**src/rtl/trace_pkg.sv**
```systemverilog
// Shared definitions for the CPU trace buffer: state encoding and probe-channel slicing.
package trace_pkg;

  typedef enum logic [1:0] {
    ST_IDLE    = 2'd0,
    ST_ARMED   = 2'd1,
    ST_POST    = 2'd2,
    ST_READOUT = 2'd3
  } trace_state_e;

  localparam int PC_CH = 0;

  // Bit offset of channel ch inside a packed probe word of dw-bit channels.
  function automatic int ch_lsb(input int ch, input int dw);
    return ch * dw;
  endfunction

endpackage

```
**src/rtl/trace_ram.sv**
```systemverilog
// Simple dual-port sample store: synchronous write, combinational read, no reset.
module trace_ram #(
  parameter int DEPTH = 16,
  parameter int WIDTH = 128,
  parameter int AW    = 4
) (
  input  logic             clk,
  input  logic             we,
  input  logic [AW-1:0]    waddr,
  input  logic [WIDTH-1:0] wdata,
  input  logic [AW-1:0]    raddr,
  output logic [WIDTH-1:0] rdata
);

  logic [WIDTH-1:0] mem [DEPTH];

  always_ff @(posedge clk) begin
    if (we) mem[waddr] <= wdata;
  end

  assign rdata = mem[raddr];

endmodule

```
**src/rtl/cpu_trace_buffer.sv**
```systemverilog
// Trace capture for the single-cycle CPU: circular sample buffer with PC trigger
// or stop-when-full capture, drained oldest-first over a valid/ready port.
module cpu_trace_buffer
  import trace_pkg::*;
#(
  parameter int DATA_W    = 32,
  parameter int NUM_CH    = 4,
  parameter int DEPTH     = 16,
  parameter int POST_TRIG = 8,
  localparam int AW       = $clog2(DEPTH)
) (
  input  logic                     CLK,
  input  logic                     Reset,
  input  logic                     arm,
  input  logic                     abort,
  input  logic                     trig_en,
  input  logic [DATA_W-1:0]        trig_pc,
  input  logic                     probe_valid,
  input  logic [NUM_CH*DATA_W-1:0] probe_in,
  input  logic                     rd_ready,
  output logic                     rd_valid,
  output logic [NUM_CH*DATA_W-1:0] rd_data,
  output logic [AW:0]              fill,
  output logic [1:0]               state,
  output logic                     triggered,
  output logic                     overwrote
);

  localparam int          W      = NUM_CH * DATA_W;
  localparam int          PC_LSB = ch_lsb(PC_CH, DATA_W);
  localparam logic [AW:0] FULL   = (AW+1)'(DEPTH);

  trace_state_e      state_q, state_d;
  logic [AW-1:0]     wr_ptr_q, wr_ptr_d;
  logic [AW-1:0]     rd_ptr_q, rd_ptr_d;
  logic [AW:0]       fill_q, fill_d;
  logic [AW:0]       unread_q, unread_d;
  logic [AW-1:0]     post_cnt_q, post_cnt_d;
  logic              triggered_q, triggered_d;
  logic              overwrote_q, overwrote_d;
  logic              trig_en_q, trig_en_d;
  logic [DATA_W-1:0] trig_pc_q, trig_pc_d;
  logic              rd_valid_q, rd_valid_d;

  logic              wr_en;
  logic              go_readout;
  logic              pc_match;
  logic [AW:0]       fill_inc;
  logic [W-1:0]      ram_rdata;

  // Live, unregistered compare so the matching sample itself is the trigger.
  assign pc_match = (probe_in[PC_LSB +: DATA_W] == trig_pc_q);
  assign fill_inc = (fill_q == FULL) ? fill_q : fill_q + 1'b1;

  always_comb begin
    state_d     = state_q;
    wr_ptr_d    = wr_ptr_q;
    rd_ptr_d    = rd_ptr_q;
    fill_d      = fill_q;
    unread_d    = unread_q;
    post_cnt_d  = post_cnt_q;
    triggered_d = triggered_q;
    overwrote_d = overwrote_q;
    trig_en_d   = trig_en_q;
    trig_pc_d   = trig_pc_q;
    rd_valid_d  = rd_valid_q;
    wr_en       = 1'b0;
    go_readout  = 1'b0;

    if (abort) begin
      state_d     = ST_IDLE;
      fill_d      = '0;
      unread_d    = '0;
      post_cnt_d  = '0;
      rd_valid_d  = 1'b0;
      triggered_d = 1'b0;
      overwrote_d = 1'b0;
    end else begin
      case (state_q)
        ST_IDLE: begin
          if (arm) begin
            trig_en_d   = trig_en;
            trig_pc_d   = trig_pc;
            wr_ptr_d    = '0;
            fill_d      = '0;
            triggered_d = 1'b0;
            overwrote_d = 1'b0;
            state_d     = ST_ARMED;
          end
        end
        ST_ARMED: begin
          if (probe_valid) begin
            wr_en    = 1'b1;
            wr_ptr_d = wr_ptr_q + 1'b1;
            fill_d   = fill_inc;
            if (trig_en_q) begin
              if (fill_q == FULL) overwrote_d = 1'b1;
              if (pc_match) begin
                triggered_d = 1'b1;
                post_cnt_d  = AW'(POST_TRIG);
                if (POST_TRIG == 0) go_readout = 1'b1;
                else                state_d    = ST_POST;
              end
            end else if (fill_inc == FULL) begin
              go_readout = 1'b1;
            end
          end
        end
        ST_POST: begin
          if (probe_valid) begin
            wr_en      = 1'b1;
            wr_ptr_d   = wr_ptr_q + 1'b1;
            fill_d     = fill_inc;
            post_cnt_d = post_cnt_q - 1'b1;
            if (post_cnt_q == AW'(1)) go_readout = 1'b1;
          end
        end
        ST_READOUT: begin
          // A transfer happens on any cycle with rd_valid && rd_ready; rd_data is
          // held unchanged while rd_valid && !rd_ready.
          if (rd_valid_q && rd_ready) begin
            rd_ptr_d = rd_ptr_q + 1'b1;
            unread_d = unread_q - 1'b1;
            if (unread_q == (AW+1)'(1)) begin
              rd_valid_d = 1'b0;
              fill_d     = '0;
              state_d    = ST_IDLE;
            end
          end
        end
        default: state_d = ST_IDLE;
      endcase

      // fill == DEPTH truncates to 0 in AW bits, which is the same pointer mod DEPTH.
      if (go_readout) begin
        state_d    = ST_READOUT;
        rd_ptr_d   = wr_ptr_d - fill_d[AW-1:0];
        unread_d   = fill_d;
        rd_valid_d = 1'b1;
      end
    end
  end

  always_ff @(posedge CLK or posedge Reset) begin
    if (Reset) begin
      state_q     <= ST_IDLE;
      wr_ptr_q    <= '0;
      rd_ptr_q    <= '0;
      fill_q      <= '0;
      unread_q    <= '0;
      post_cnt_q  <= '0;
      triggered_q <= 1'b0;
      overwrote_q <= 1'b0;
      trig_en_q   <= 1'b0;
      trig_pc_q   <= '0;
      rd_valid_q  <= 1'b0;
    end else begin
      state_q     <= state_d;
      wr_ptr_q    <= wr_ptr_d;
      rd_ptr_q    <= rd_ptr_d;
      fill_q      <= fill_d;
      unread_q    <= unread_d;
      post_cnt_q  <= post_cnt_d;
      triggered_q <= triggered_d;
      overwrote_q <= overwrote_d;
      trig_en_q   <= trig_en_d;
      trig_pc_q   <= trig_pc_d;
      rd_valid_q  <= rd_valid_d;
    end
  end

  trace_ram #(
    .DEPTH (DEPTH),
    .WIDTH (W),
    .AW    (AW)
  ) u_ram (
    .clk   (CLK),
    .we    (wr_en),
    .waddr (wr_ptr_q),
    .wdata (probe_in),
    .raddr (rd_ptr_q),
    .rdata (ram_rdata)
  );

  assign rd_valid  = rd_valid_q;
  assign rd_data   = rd_valid_q ? ram_rdata : '0;
  assign fill      = fill_q;
  assign state     = state_q;
  assign triggered = triggered_q;
  assign overwrote = overwrote_q;

endmodule

```
**config.mk**
```make
export PLATFORM = asap7
export DESIGN_NAME = cpu_trace_buffer
export DESIGN_NICKNAME = d
export VERILOG_FILES = /design/src/rtl/trace_pkg.sv /design/src/rtl/trace_ram.sv /design/src/rtl/cpu_trace_buffer.sv
export SDC_FILE = /design/constraint.sdc
export NUM_CORES = 2
export LEC_CHECK = 0
export BUFFER_PORTS_ARGS = -buffer_cell BUFx4_ASAP7_75t_R
export CORE_ASPECT_RATIO = 1.75
export CORE_MARGIN = 1
export CORE_UTILIZATION = 50
export CORNER = TC
export CTS_CLUSTER_DIAMETER = 30
export DETAILED_ROUTE_END_ITERATION = 8
export HOLD_SLACK_MARGIN = 15.0
export PLACE_DENSITY_LB_ADDON = 0.25
export SYNTH_ARGS = -nofsm -noshare
export SYNTH_HDL_FRONTEND = slang
export SYNTH_HIERARCHICAL = 1
export SYNTH_MINIMUM_KEEP_SIZE = 0
export SYNTH_SLANG_ARGS = --single-unit
```
**constraint.sdc**
```tcl
# times in ps, capacitances in fF
create_clock -name CLK -period 475 [get_ports CLK]
set_input_delay 71.25 -clock CLK [delete_from_list [all_inputs] [get_ports CLK]]
set_output_delay 71.25 -clock CLK [all_outputs]
set_load 0.5 [all_outputs]
```
**asap7_excerpts/config.mk**
```make
# From asap7/config.mk (excerpt)
# A value set with ?= is a default, which the design's own settings replace.
export DONT_USE_CELLS          = *x1p*_ASAP7* *xp*_ASAP7*
export DONT_USE_CELLS          += SDF* ICG*
export IO_PLACER_H             ?= M4
export IO_PLACER_V             ?= M5
export PLACE_DENSITY ?= 0.60
export MIN_ROUTING_LAYER       ?= M2
export MIN_CLK_ROUTING_LAYER   ?= M4
export MAX_ROUTING_LAYER       ?= M7
```
**asap7_excerpts/tech.lef**
```lef
# From asap7/lef/asap7_tech_1x_201209.lef (excerpt)
LAYER M1
  TYPE ROUTING ;
  DIRECTION VERTICAL ;
  PITCH 0.036 ;
  WIDTH 0.018 ;
END M1
LAYER M2
  TYPE ROUTING ;
  DIRECTION HORIZONTAL ;
  WIDTH 0.018 ;
  PITCH 0.045 0.036 ;
END M2
LAYER M3
  TYPE ROUTING ;
  DIRECTION VERTICAL ;
  PITCH 0.036 ;
  WIDTH 0.018 ;
END M3
LAYER M4
  TYPE ROUTING ;
  DIRECTION HORIZONTAL ;
  PITCH 0.048 ;
  WIDTH 0.024 ;
END M4
LAYER M5
  TYPE ROUTING ;
  DIRECTION VERTICAL ;
  PITCH 0.048 ;
  WIDTH 0.024 ;
END M5
LAYER M6
  TYPE ROUTING ;
  DIRECTION HORIZONTAL ;
  PITCH 0.064 ;
  WIDTH 0.032 ;
END M6
LAYER M7
  TYPE ROUTING ;
  DIRECTION VERTICAL ;
  PITCH 0.064 ;
  WIDTH 0.032 ;
  TYPE ROUTING ;
  DIRECTION VERTICAL ;
END M7
# From asap7/lef/asap7sc7p5t_28_R_1x_220121a.lef (excerpt)
SITE asap7sc7p5t
  CLASS CORE ;
  SIZE 0.054 BY 0.270 ;
END asap7sc7p5t
```
**asap7_excerpts/setRC.tcl**
```tcl
# From asap7/setRC.tcl (excerpt)
# Resistance in kohm and capacitance in fF, per um of wire. Final timing uses extracted values instead.
set_layer_rc -layer M2 -resistance 4.62311E-02 -capacitance 1.84542E-01
set_layer_rc -layer M3 -resistance 3.63251E-02 -capacitance 1.53955E-01
set_layer_rc -layer M4 -resistance 2.03083E-02 -capacitance 1.89434E-01
set_layer_rc -layer M5 -resistance 1.93005E-02 -capacitance 1.71593E-01
set_layer_rc -layer M6 -resistance 1.18619E-02 -capacitance 1.76146E-01
set_layer_rc -layer M7 -resistance 1.25311E-02 -capacitance 1.47030E-01
set_wire_rc -signal -resistance 3.23151E-02 -capacitance 1.73323E-01
set_wire_rc -clock -resistance 5.13971E-02 -capacitance 1.44549E-01
```
**asap7_excerpts/cells.lib**
```liberty
/* Parts of the Liberty data used for synthesis and timing (excerpt, values as in the source). It
   holds, for a selection of cell families, the type with the most total area after synthesis. Some
   cells of the worst setup path after layout are included. Some of that path's arcs have their
   delay table, with only the index points near the path's slews and loads. Further tables are
   examples, with their first few index points only. Units and nominal conditions, the same in each
   file, are given once. Everything else is left out. */
/* asap7/lib/NLDM/asap7sc7p5t_AO_RVT_TT_nldm_211120.lib.gz */
library (asap7sc7p5t_AO_RVT_TT_nldm_211120) {
  delay_model : table_lookup;
  capacitive_load_unit (1,ff);
  leakage_power_unit : "1pW";
  time_unit : "1ps";
  voltage_unit : "1V";
  nom_temperature : 25;
  nom_voltage : 0.7;
  operating_conditions (PVT_0P7V_25C) {
    process : 1;
    temperature : 25;
    voltage : 0.7;
  }
  cell (AO21x1_ASAP7_75t_R) {
    area : 0.08748;
    leakage_power () {
      value : 121.333;
    }
    pin (Y) {
      direction : output;
      function : "(A1 * A2) + (B)";
      max_capacitance : 46.08;
    }
    pin (A1) {
      direction : input;
      capacitance : 0.556025;
    }
    pin (A2) {
      direction : input;
      capacitance : 0.57002;
    }
    pin (B) {
      direction : input;
      capacitance : 0.570737;
    }
  }
}
/* asap7/lib/NLDM/asap7sc7p5t_INVBUF_RVT_TT_nldm_220122.lib.gz */
library (asap7sc7p5t_INVBUF_RVT_TT_nldm_211120) {
  lu_table_template (delay_template_7x7_x1) {
    variable_1 : input_net_transition;
    variable_2 : total_output_net_capacitance;
  }
  cell (BUFx4_ASAP7_75t_R) {
    area : 0.10206;
    pin (Y) {
      direction : output;
      function : "A";
      max_capacitance : 184.32;
      timing () {
        related_pin : "A";
        timing_sense : positive_unate;
        timing_type : combinational;
        cell_fall (delay_template_7x7_x1) {
          index_1 ("5, 10, 20");
          index_2 ("2.88, 5.76");
          values ( \
            "26.2343, 29.8807", \
            "27.8941, 31.5193", \
            "31.4725, 35.1102" \
          );
        }
      }
    }
    pin (A) {
      direction : input;
      capacitance : 0.538751;
    }
  }
  cell (INVx2_ASAP7_75t_R) {
    area : 0.05832;
    pin (Y) {
      direction : output;
      function : "!A";
      max_capacitance : 92.16;
      timing () {
        related_pin : "A";
        timing_sense : negative_unate;
        timing_type : combinational;
        cell_fall (delay_template_7x7_x1) {
          index_1 ("40, 80, 160");
          index_2 ("1.44, 2.88, 5.76, 11.52");
          values ( \
            "12.5998, 17.2747, 24.2315, 34.7631", \
            "16.4394, 22.9061, 32.6405, 46.77", \
            "21.1929, 30.1373, 43.4081, 62.7872" \
          );
        }
      }
    }
    pin (A) {
      direction : input;
      capacitance : 1.19281;
    }
  }
}
/* asap7/lib/NLDM/asap7sc7p5t_OA_RVT_TT_nldm_211120.lib.gz */
library (asap7sc7p5t_OA_RVT_TT_nldm_211120) {
  cell (OA211x2_ASAP7_75t_R) {
    area : 0.11664;
    leakage_power () {
      value : 158.446;
    }
    pin (Y) {
      direction : output;
      function : "(A1 * B * C) + (A2 * B * C)";
      max_capacitance : 92.16;
    }
    pin (A1) {
      direction : input;
      capacitance : 0.488092;
    }
    pin (A2) {
      direction : input;
      capacitance : 0.516908;
    }
    pin (B) {
      direction : input;
      capacitance : 0.393812;
    }
    pin (C) {
      direction : input;
      capacitance : 0.404454;
    }
  }
}
/* asap7/lib/NLDM/asap7sc7p5t_SEQ_RVT_TT_nldm_220123.lib */
library (asap7sc7p5t_SEQ_RVT_TT_nldm_220123) {
  lu_table_template (delay_template_7x7) {
    variable_1 : input_net_transition;
    variable_2 : total_output_net_capacitance;
  }
  power_lut_template (passive_power_template_7x1) {
    variable_1 : input_transition_time;
  }
  cell (DFFASRHQNx1_ASAP7_75t_R) {
    area : 0.37908;
    pin (QN) {
      direction : output;
      function : "IQN";
      max_capacitance : 46.08;
      timing () {
        related_pin : "CLK";
        timing_sense : non_unate;
        timing_type : rising_edge;
        cell_rise (delay_template_7x7) {
          index_1 ("5, 10, 20, 40");
          index_2 ("2.88, 5.76");
          values ( \
            "65.0016, 79.1087", \
            "66.7304, 80.8384", \
            "70.0939, 84.197", \
            "75.668, 89.7751" \
          );
        }
      }
    }
    pin (CLK) {
      direction : input;
      capacitance : 0.462899;
    }
    pin (D) {
      direction : input;
      capacitance : 0.561679;
    }
    pin (RESETN) {
      direction : input;
      capacitance : 0.73979;
    }
    pin (SETN) {
      direction : input;
      capacitance : 1.07945;
    }
    ff (IQN,IQNN) {
      clear : "!SETN";
      clocked_on : "CLK";
      next_state : "!D";
      preset : "!RESETN";
    }
  }
  cell (DFFHQNx1_ASAP7_75t_R) {
    area : 0.2916;
    leakage_power () {
      value : 229.737;
    }
    pin (QN) {
      direction : output;
      function : "IQN";
      max_capacitance : 46.08;
    }
    pin (CLK) {
      direction : input;
      capacitance : 0.474736;
      internal_power () {
        when : "(!D * !QN)";
        fall_power (passive_power_template_7x1) {
          index_1 ("5, 10");
          values ( \
            "0.573837, 0.570405" \
          );
        }
      }
    }
    pin (D) {
      direction : input;
      capacitance : 0.558822;
    }
    ff (IQN,IQNN) {
      clocked_on : "CLK";
      next_state : "!D";
    }
  }
}
/* asap7/lib/NLDM/asap7sc7p5t_SIMPLE_RVT_TT_nldm_211120.lib.gz */
library (asap7sc7p5t_SIMPLE_RVT_TT_nldm_211120) {
  lu_table_template (delay_template_7x7_x1) {
    variable_1 : input_net_transition;
    variable_2 : total_output_net_capacitance;
  }
  cell (AND2x2_ASAP7_75t_R) {
    area : 0.08748;
    pin (Y) {
      direction : output;
      function : "(A * B)";
      max_capacitance : 92.16;
      timing () {
        related_pin : "B";
        timing_sense : positive_unate;
        timing_type : combinational;
        cell_fall (delay_template_7x7_x1) {
          index_1 ("10, 20");
          index_2 ("1.44, 2.88");
          values ( \
            "20.6979, 23.8095", \
            "24.3725, 27.4639" \
          );
        }
      }
    }
    pin (A) {
      direction : input;
      capacitance : 0.483326;
    }
    pin (B) {
      direction : input;
      capacitance : 0.526322;
    }
  }
  cell (NAND2x1_ASAP7_75t_R) {
    area : 0.08748;
    leakage_power () {
      value : 91.2355;
    }
    pin (Y) {
      direction : output;
      function : "(!A) + (!B)";
      max_capacitance : 46.08;
    }
    pin (A) {
      direction : input;
      capacitance : 0.990183;
    }
    pin (B) {
      direction : input;
      capacitance : 0.990331;
    }
  }
  cell (NOR2x1_ASAP7_75t_R) {
    area : 0.08748;
    leakage_power () {
      value : 82.0628;
    }
    pin (Y) {
      direction : output;
      function : "(!A * !B)";
      max_capacitance : 46.08;
    }
    pin (A) {
      direction : input;
      capacitance : 1.00136;
    }
    pin (B) {
      direction : input;
      capacitance : 1.01718;
    }
  }
}
```
# ---- Use of the excerpt's cells after synthesis
# cell_type n total_area_um2
set synth_cell_usage {}
lappend synth_cell_usage {DFFHQNx1 2048 597.197}
lappend synth_cell_usage {AO21x1 2147 187.820}
lappend synth_cell_usage {NOR2x1 2065 180.646}
lappend synth_cell_usage {OA211x2 847 98.794}
lappend synth_cell_usage {NAND2x1 1044 91.329}
lappend synth_cell_usage {DFFASRHQNx1 60 22.745}
lappend synth_cell_usage {AND2x2 229 20.033}
lappend synth_cell_usage {INVx2 3 0.175}
lappend synth_cell_usage {{other types (40)} 2636 215.769}
lappend synth_cell_usage {{all cells} 11079 1414.508}

# ---- Slew, load and delay along the final worst setup path
# Extracted parasitics: loads include the wires, and delays are computed at the effective capacitance, not at the whole load.
dict set report layout_path_start {
  path_type {register -> output}
  launch_clock_arrival_ps 117.3
}
# cell_type pins edge_in_out wire_delay_in_ps input_transition_ps output_load_fF cell_delay_ps t_out_ps
set layout_arcs {}
lappend layout_arcs {DFFASRHQNx1 {CLK -> QN} {rise -> rise} 0.0 16.7 4.92 78.8 196.1}
lappend layout_arcs {INVx2 {A -> Y} {rise -> fall} 0.5 58.6 5.72 27.8 224.4}
lappend layout_arcs {BUFx16f {A -> Y} {fall -> fall} 0.5 32.8 52.05 31.1 255.9}
lappend layout_arcs {BUFx12f {A -> Y} {fall -> fall} 22.8 78.5 32.93 39.4 318.1}
lappend layout_arcs {OA211x2 {C -> Y} {fall -> fall} 17.7 62.4 0.61 55.4 391.3}
lappend layout_arcs {OA33x2 {A3 -> Y} {fall -> fall} 0.0 13.4 1.03 40.4 431.7}
lappend layout_arcs {AND3x1 {C -> Y} {fall -> fall} 0.2 18.5 1.65 23.2 455.1}
lappend layout_arcs {AND2x2 {B -> Y} {fall -> fall} 0.4 14.9 0.56 20.6 476.1}
lappend layout_arcs {BUFx4 {A -> Y} {fall -> fall} 0.0 11.0 0.68 25.5 501.6}
dict set report layout_path_end {
  arrival_ps 501.7
  required_ps 403.7
  path_slack_ps -97.9
}

==> summary.txt <==
Pwr
  • LEAKAGE: 1590 nW
  • Peak VDD IR: 5.16 mV
  • Final Power: 0.0189 W
  • Power Density: 12100 nW/um2

Routing
  • Pre-Repair DR Iteration Count: 6
  • DRC viols: 0
  • Via count of the routed design: just under 100k
  • Antenna viol nets, final: 0
  • WL M4: 3230 um
  • Post-DR wirelength/cell: 2.95 um
  • Total Wirelength: 36400 um
  • Drt initial violations: 2732
  • Number of vias per cell: a little over 8
  • Routed length on M3: 18900 um
  • WL M2: roughly 13000 um

Clocking
  • CTS clock-pin slew for the worst setup and hold paths: 20 ps
  • Clk root buf: BUFx16f
  • Clock buffer depth: 3
  • CTS buffer count: 100
  • Clock Sinks: 2108
  • H-tree depth: 3
  • CTS tree: done
  • Clk Latency, worst-skew pair: 119 ps

Floorplanning
  • Core area: 2820 um2
  • Die H: 72.4 um
  • Row Count: 260
  • Die Footprint: around 3100 um2
  • Initial Utilization: around 50%
  • Top Ports: 305
  • Die Wd: ~42 um

STA
  • Max_slew headroom: 5.91%
  • Period minus WS final: between 500 and 600 ps
  • Actual slew at the worst max-slew pin: 301 ps
  • Final Hold Fails: 0
  • Post-route worst setup slack: -97.9 ps
  • RSZ-0062 raised after global routing: yes
  • Final worst-path cycle share: 121%
  • Post-Route Skew: 18.8 ps
  • Fmax: 1750 MHz
  • Setup Viol. Count Final: ~140
  • Slew Limit Fails: 0

Critical path
  • Flop-to-flop setup slack: -25 ps
  • Worst path required time: 404 ps
  • Worst reg2reg endpoint: u_ram/mem[1][1]$_DFFE_PP_
  • R2R Path Start: state[0]$_DFFE_PP0P_
  • Startpoint types: flop
  • CP max FO: 40
  • Critical path class: reg -> out
  • Worst setup EP type: primary output
  • Worst Reg-to-Reg Cells: 8
  • Crit path DAT: 502 ps

Logic synthesis
  • Mapped Cells: 11.1k
  • Library cells used by synthesis: 48
  • YS warnings: 33
  • Post-synth top area share: a little over two fifths
  • Cell area after synthesis: 1410 um2
  • Flops & latches, synth: 2108
  • Sequential fraction of the synthesis area: 43.8%
  • Cell taking the most area after synthesis: DFFHQNx1
  • Syn Area/Cell: around 0.13 um2
  • Most common flop cell mapped by yosys: DFFHQNx1
  • Ranking of synthesized cells by area: DFFHQNx1 42%, AO21x1 13%, NOR2x1 13%
  • Post-synth ARST share: ~2.8%

Worst hold path
  • Hold WC Path Type: in -> reg
  • WHS Endpoint: u_ram/mem[12][60]$_DFFE_PP_
  • HP Start: probe_in[60]
  • Hold Path Cell Cnt: 4

Cells and area
  • Fin area: 1570 um2
  • N_diodes: 0
  • Final Net Count: 11.7k
  • Share of post-route cells with drive strength above 1: 25.7%
  • P&R area growth vs syn: 10.6%
  • Most common cell after layout, fill and taps aside: AO21x1
  • Leading cell types in the layout, fill and taps excluded: 2147 x AO21x1, 2065 x NOR2x1, 2048 x DFFHQNx1

Placement
  • IO buf count: 304
  • Gp weighted congestion: around 0.58
  • Placement Cell Area: 1430 um2
  • Final HPWL DP: 21600 um

Run status
  • Status: complete, but fails checks
  • Violated checks: setup timing

Run
  • Number of max-cap violations: 0

GRT
  • First-pass GRT wire length: 51600 um
  • Global-route usage over all layers: 13.3%
  • Largest net degree at the start of global routing: 112
  • Remaining Overflow, GRT: 0
  • Vias in the first global route: 88.4k
## per-layer routing
| metal | track usage [%] | up-vias | share of wire (%) |
|---|---|---|---|
| M7 | 0 | - | 0 |
| M5 | 1.80 | 4 | 2.0 |
| M3 | 29.9 | 5792 | 52 |
| M6 | 0 | 0 | 0.019 |
| M4 | 1.87 | 439 | 8.9 |
| M1 | - | 37600 | - |
| M2 | 30.8 | 55300 | 37 |
## layout make-up
cell class | count | area, um2
Clock buffer | 157 | 53.5
Clock inverter | 27 | 4.11
Fill cell | 13800 | 1260
Inverter | 825 | 36.7
Multi-Input combinational cell | 7144 | 674
Sequential cell | 2108 | 620
Tap cell | 651 | 19.0
Tie cell | 60 | 2.62
Timing Repair Buffer | 1332 | 155
Timing Repair inverter | 4 | 0.306
## synthesized netlist by cell type (3+ instances only)
master,number
INVx1,820
XOR2x2,18
OAI21x1,35
AO22x1,3
OR2x2,91
DFFASRHQNx1,60
BUFx6f,40
BUFx4f,39
AOI21x1,6
AOI22x1,5
AO221x1,8
OR3x1,100
OR4x1,109
AND5x1,8
AO33x2,51
NOR2x1,2065
OA22x2,6
OA31x2,3
OAI22x1,4
DFFHQNx1,2048
AND3x1,82
AO21x1,2147
OA33x2,80
OR5x1,22
BUFx3,151
OA21x2,91
OA211x2,847
XNOR2x2,8
AOI211x1,57
AND2x2,229
BUFx10,3
INVx2,3
BUFx2,737
BUFx12f,33
AND4x1,11
NAND2x1,1044
## cell families after synthesis
logic type | after synthesis | share of synthesized area (%)
adder cells (fa/ha/maj) | 1 | 0.0144
AO/OA/AOI/OAI | 3350 | 23.7
flip-flops | 2108 | 43.8
AND/OR/NAND/NOR | 3764 | 23.5
other | 1 | 0.00309
XOR/XNOR | 27 | 0.307
buffers and inverters | 1828 | 8.68
## report_power, final
group / internal (W) / switching [W]
combinational: 0.00327 / 0.00232
clock: 0.00253 / 0.00186
sequential: 0.00786 / 0.00110
## critical path: stages, from the launching register on
cell and delay [ps]:
DFFASRHQNx1 79, INVx2 28, BUFx16f 31, BUFx12f 39, OA211x2 55, OA33x2 40, AND3x1 23, AND2x2 21
BUFx4 25
## flip-flops by register name (all words and copies together), names as in the netlist
| name | flops |
|---|---|
| unread_q | 5 |
| u_ram/mem | 2048 |
| wr_ptr_q | 4 |
| overwrote | 1 |
| trig_pc_q | 32 |
| state | 2 |
| post_cnt_q | 4 |
| trig_en_q | 1 |
| fill | 5 |
| triggered | 1 |
| rd_valid | 1 |
| rd_ptr_q | 4 |
## worst max path at each step
stage / start / end / slack (ps) / depth (start not counted)
after floorplan: unread_q[1]$_DFFE_PP0P_ / rd_ptr_q[2]$_DFFE_PP0P_ / 97 / 10
after global placement: rd_ptr_q[0]$_DFFE_PP0P_ / rd_data[61] / 18 / 9
after detailed placement: rd_ptr_q[1]$_DFFE_PP0P_ / rd_data[89] / 12 / 10
after CTS: rd_ptr_q[0]$_DFFE_PP0P_ / rd_data[89] / -115 / 9
after global routing: rd_ptr_q[1]$_DFFE_PP0P_ / rd_data[16] / -109 / 11
final: rd_ptr_q[0]$_DFFE_PP0P_ / rd_data[80] / -98 / 8
## through the flow
| step | hold WS, ps | std cells | TNS, ps | util, % | setup slack [ps] |
|---|---|---|---|---|---|
| final | 35.0 | 12300 | -10396 | 55.5 | -97.9 |
| after global routing | 22.2 | 12300 | -12878 | 55.5 | -109 |
| after global placement | 61.5 | 11500 | 0 | 50.7 | 18.1 |
| after floorplan | 59.4 | 11100 | 0 | - | 96.7 |
| after CTS | 15.0 | 12200 | -13385 | 54.7 | -115 |
| after detailed placement | 64.5 | 11500 | 0 | 50.7 | 11.8 |
## repair_timing
action,in CTS,in global routing
hold endpoints to repair,2141,0
gates resized for setup,247,193
cloned,29,50
hold buffers,475,0
setup endpoints to repair,129,143
setup buffers,39,53
pin swaps,52,80
Note: power is estimated with default switching activity, not from simulation.
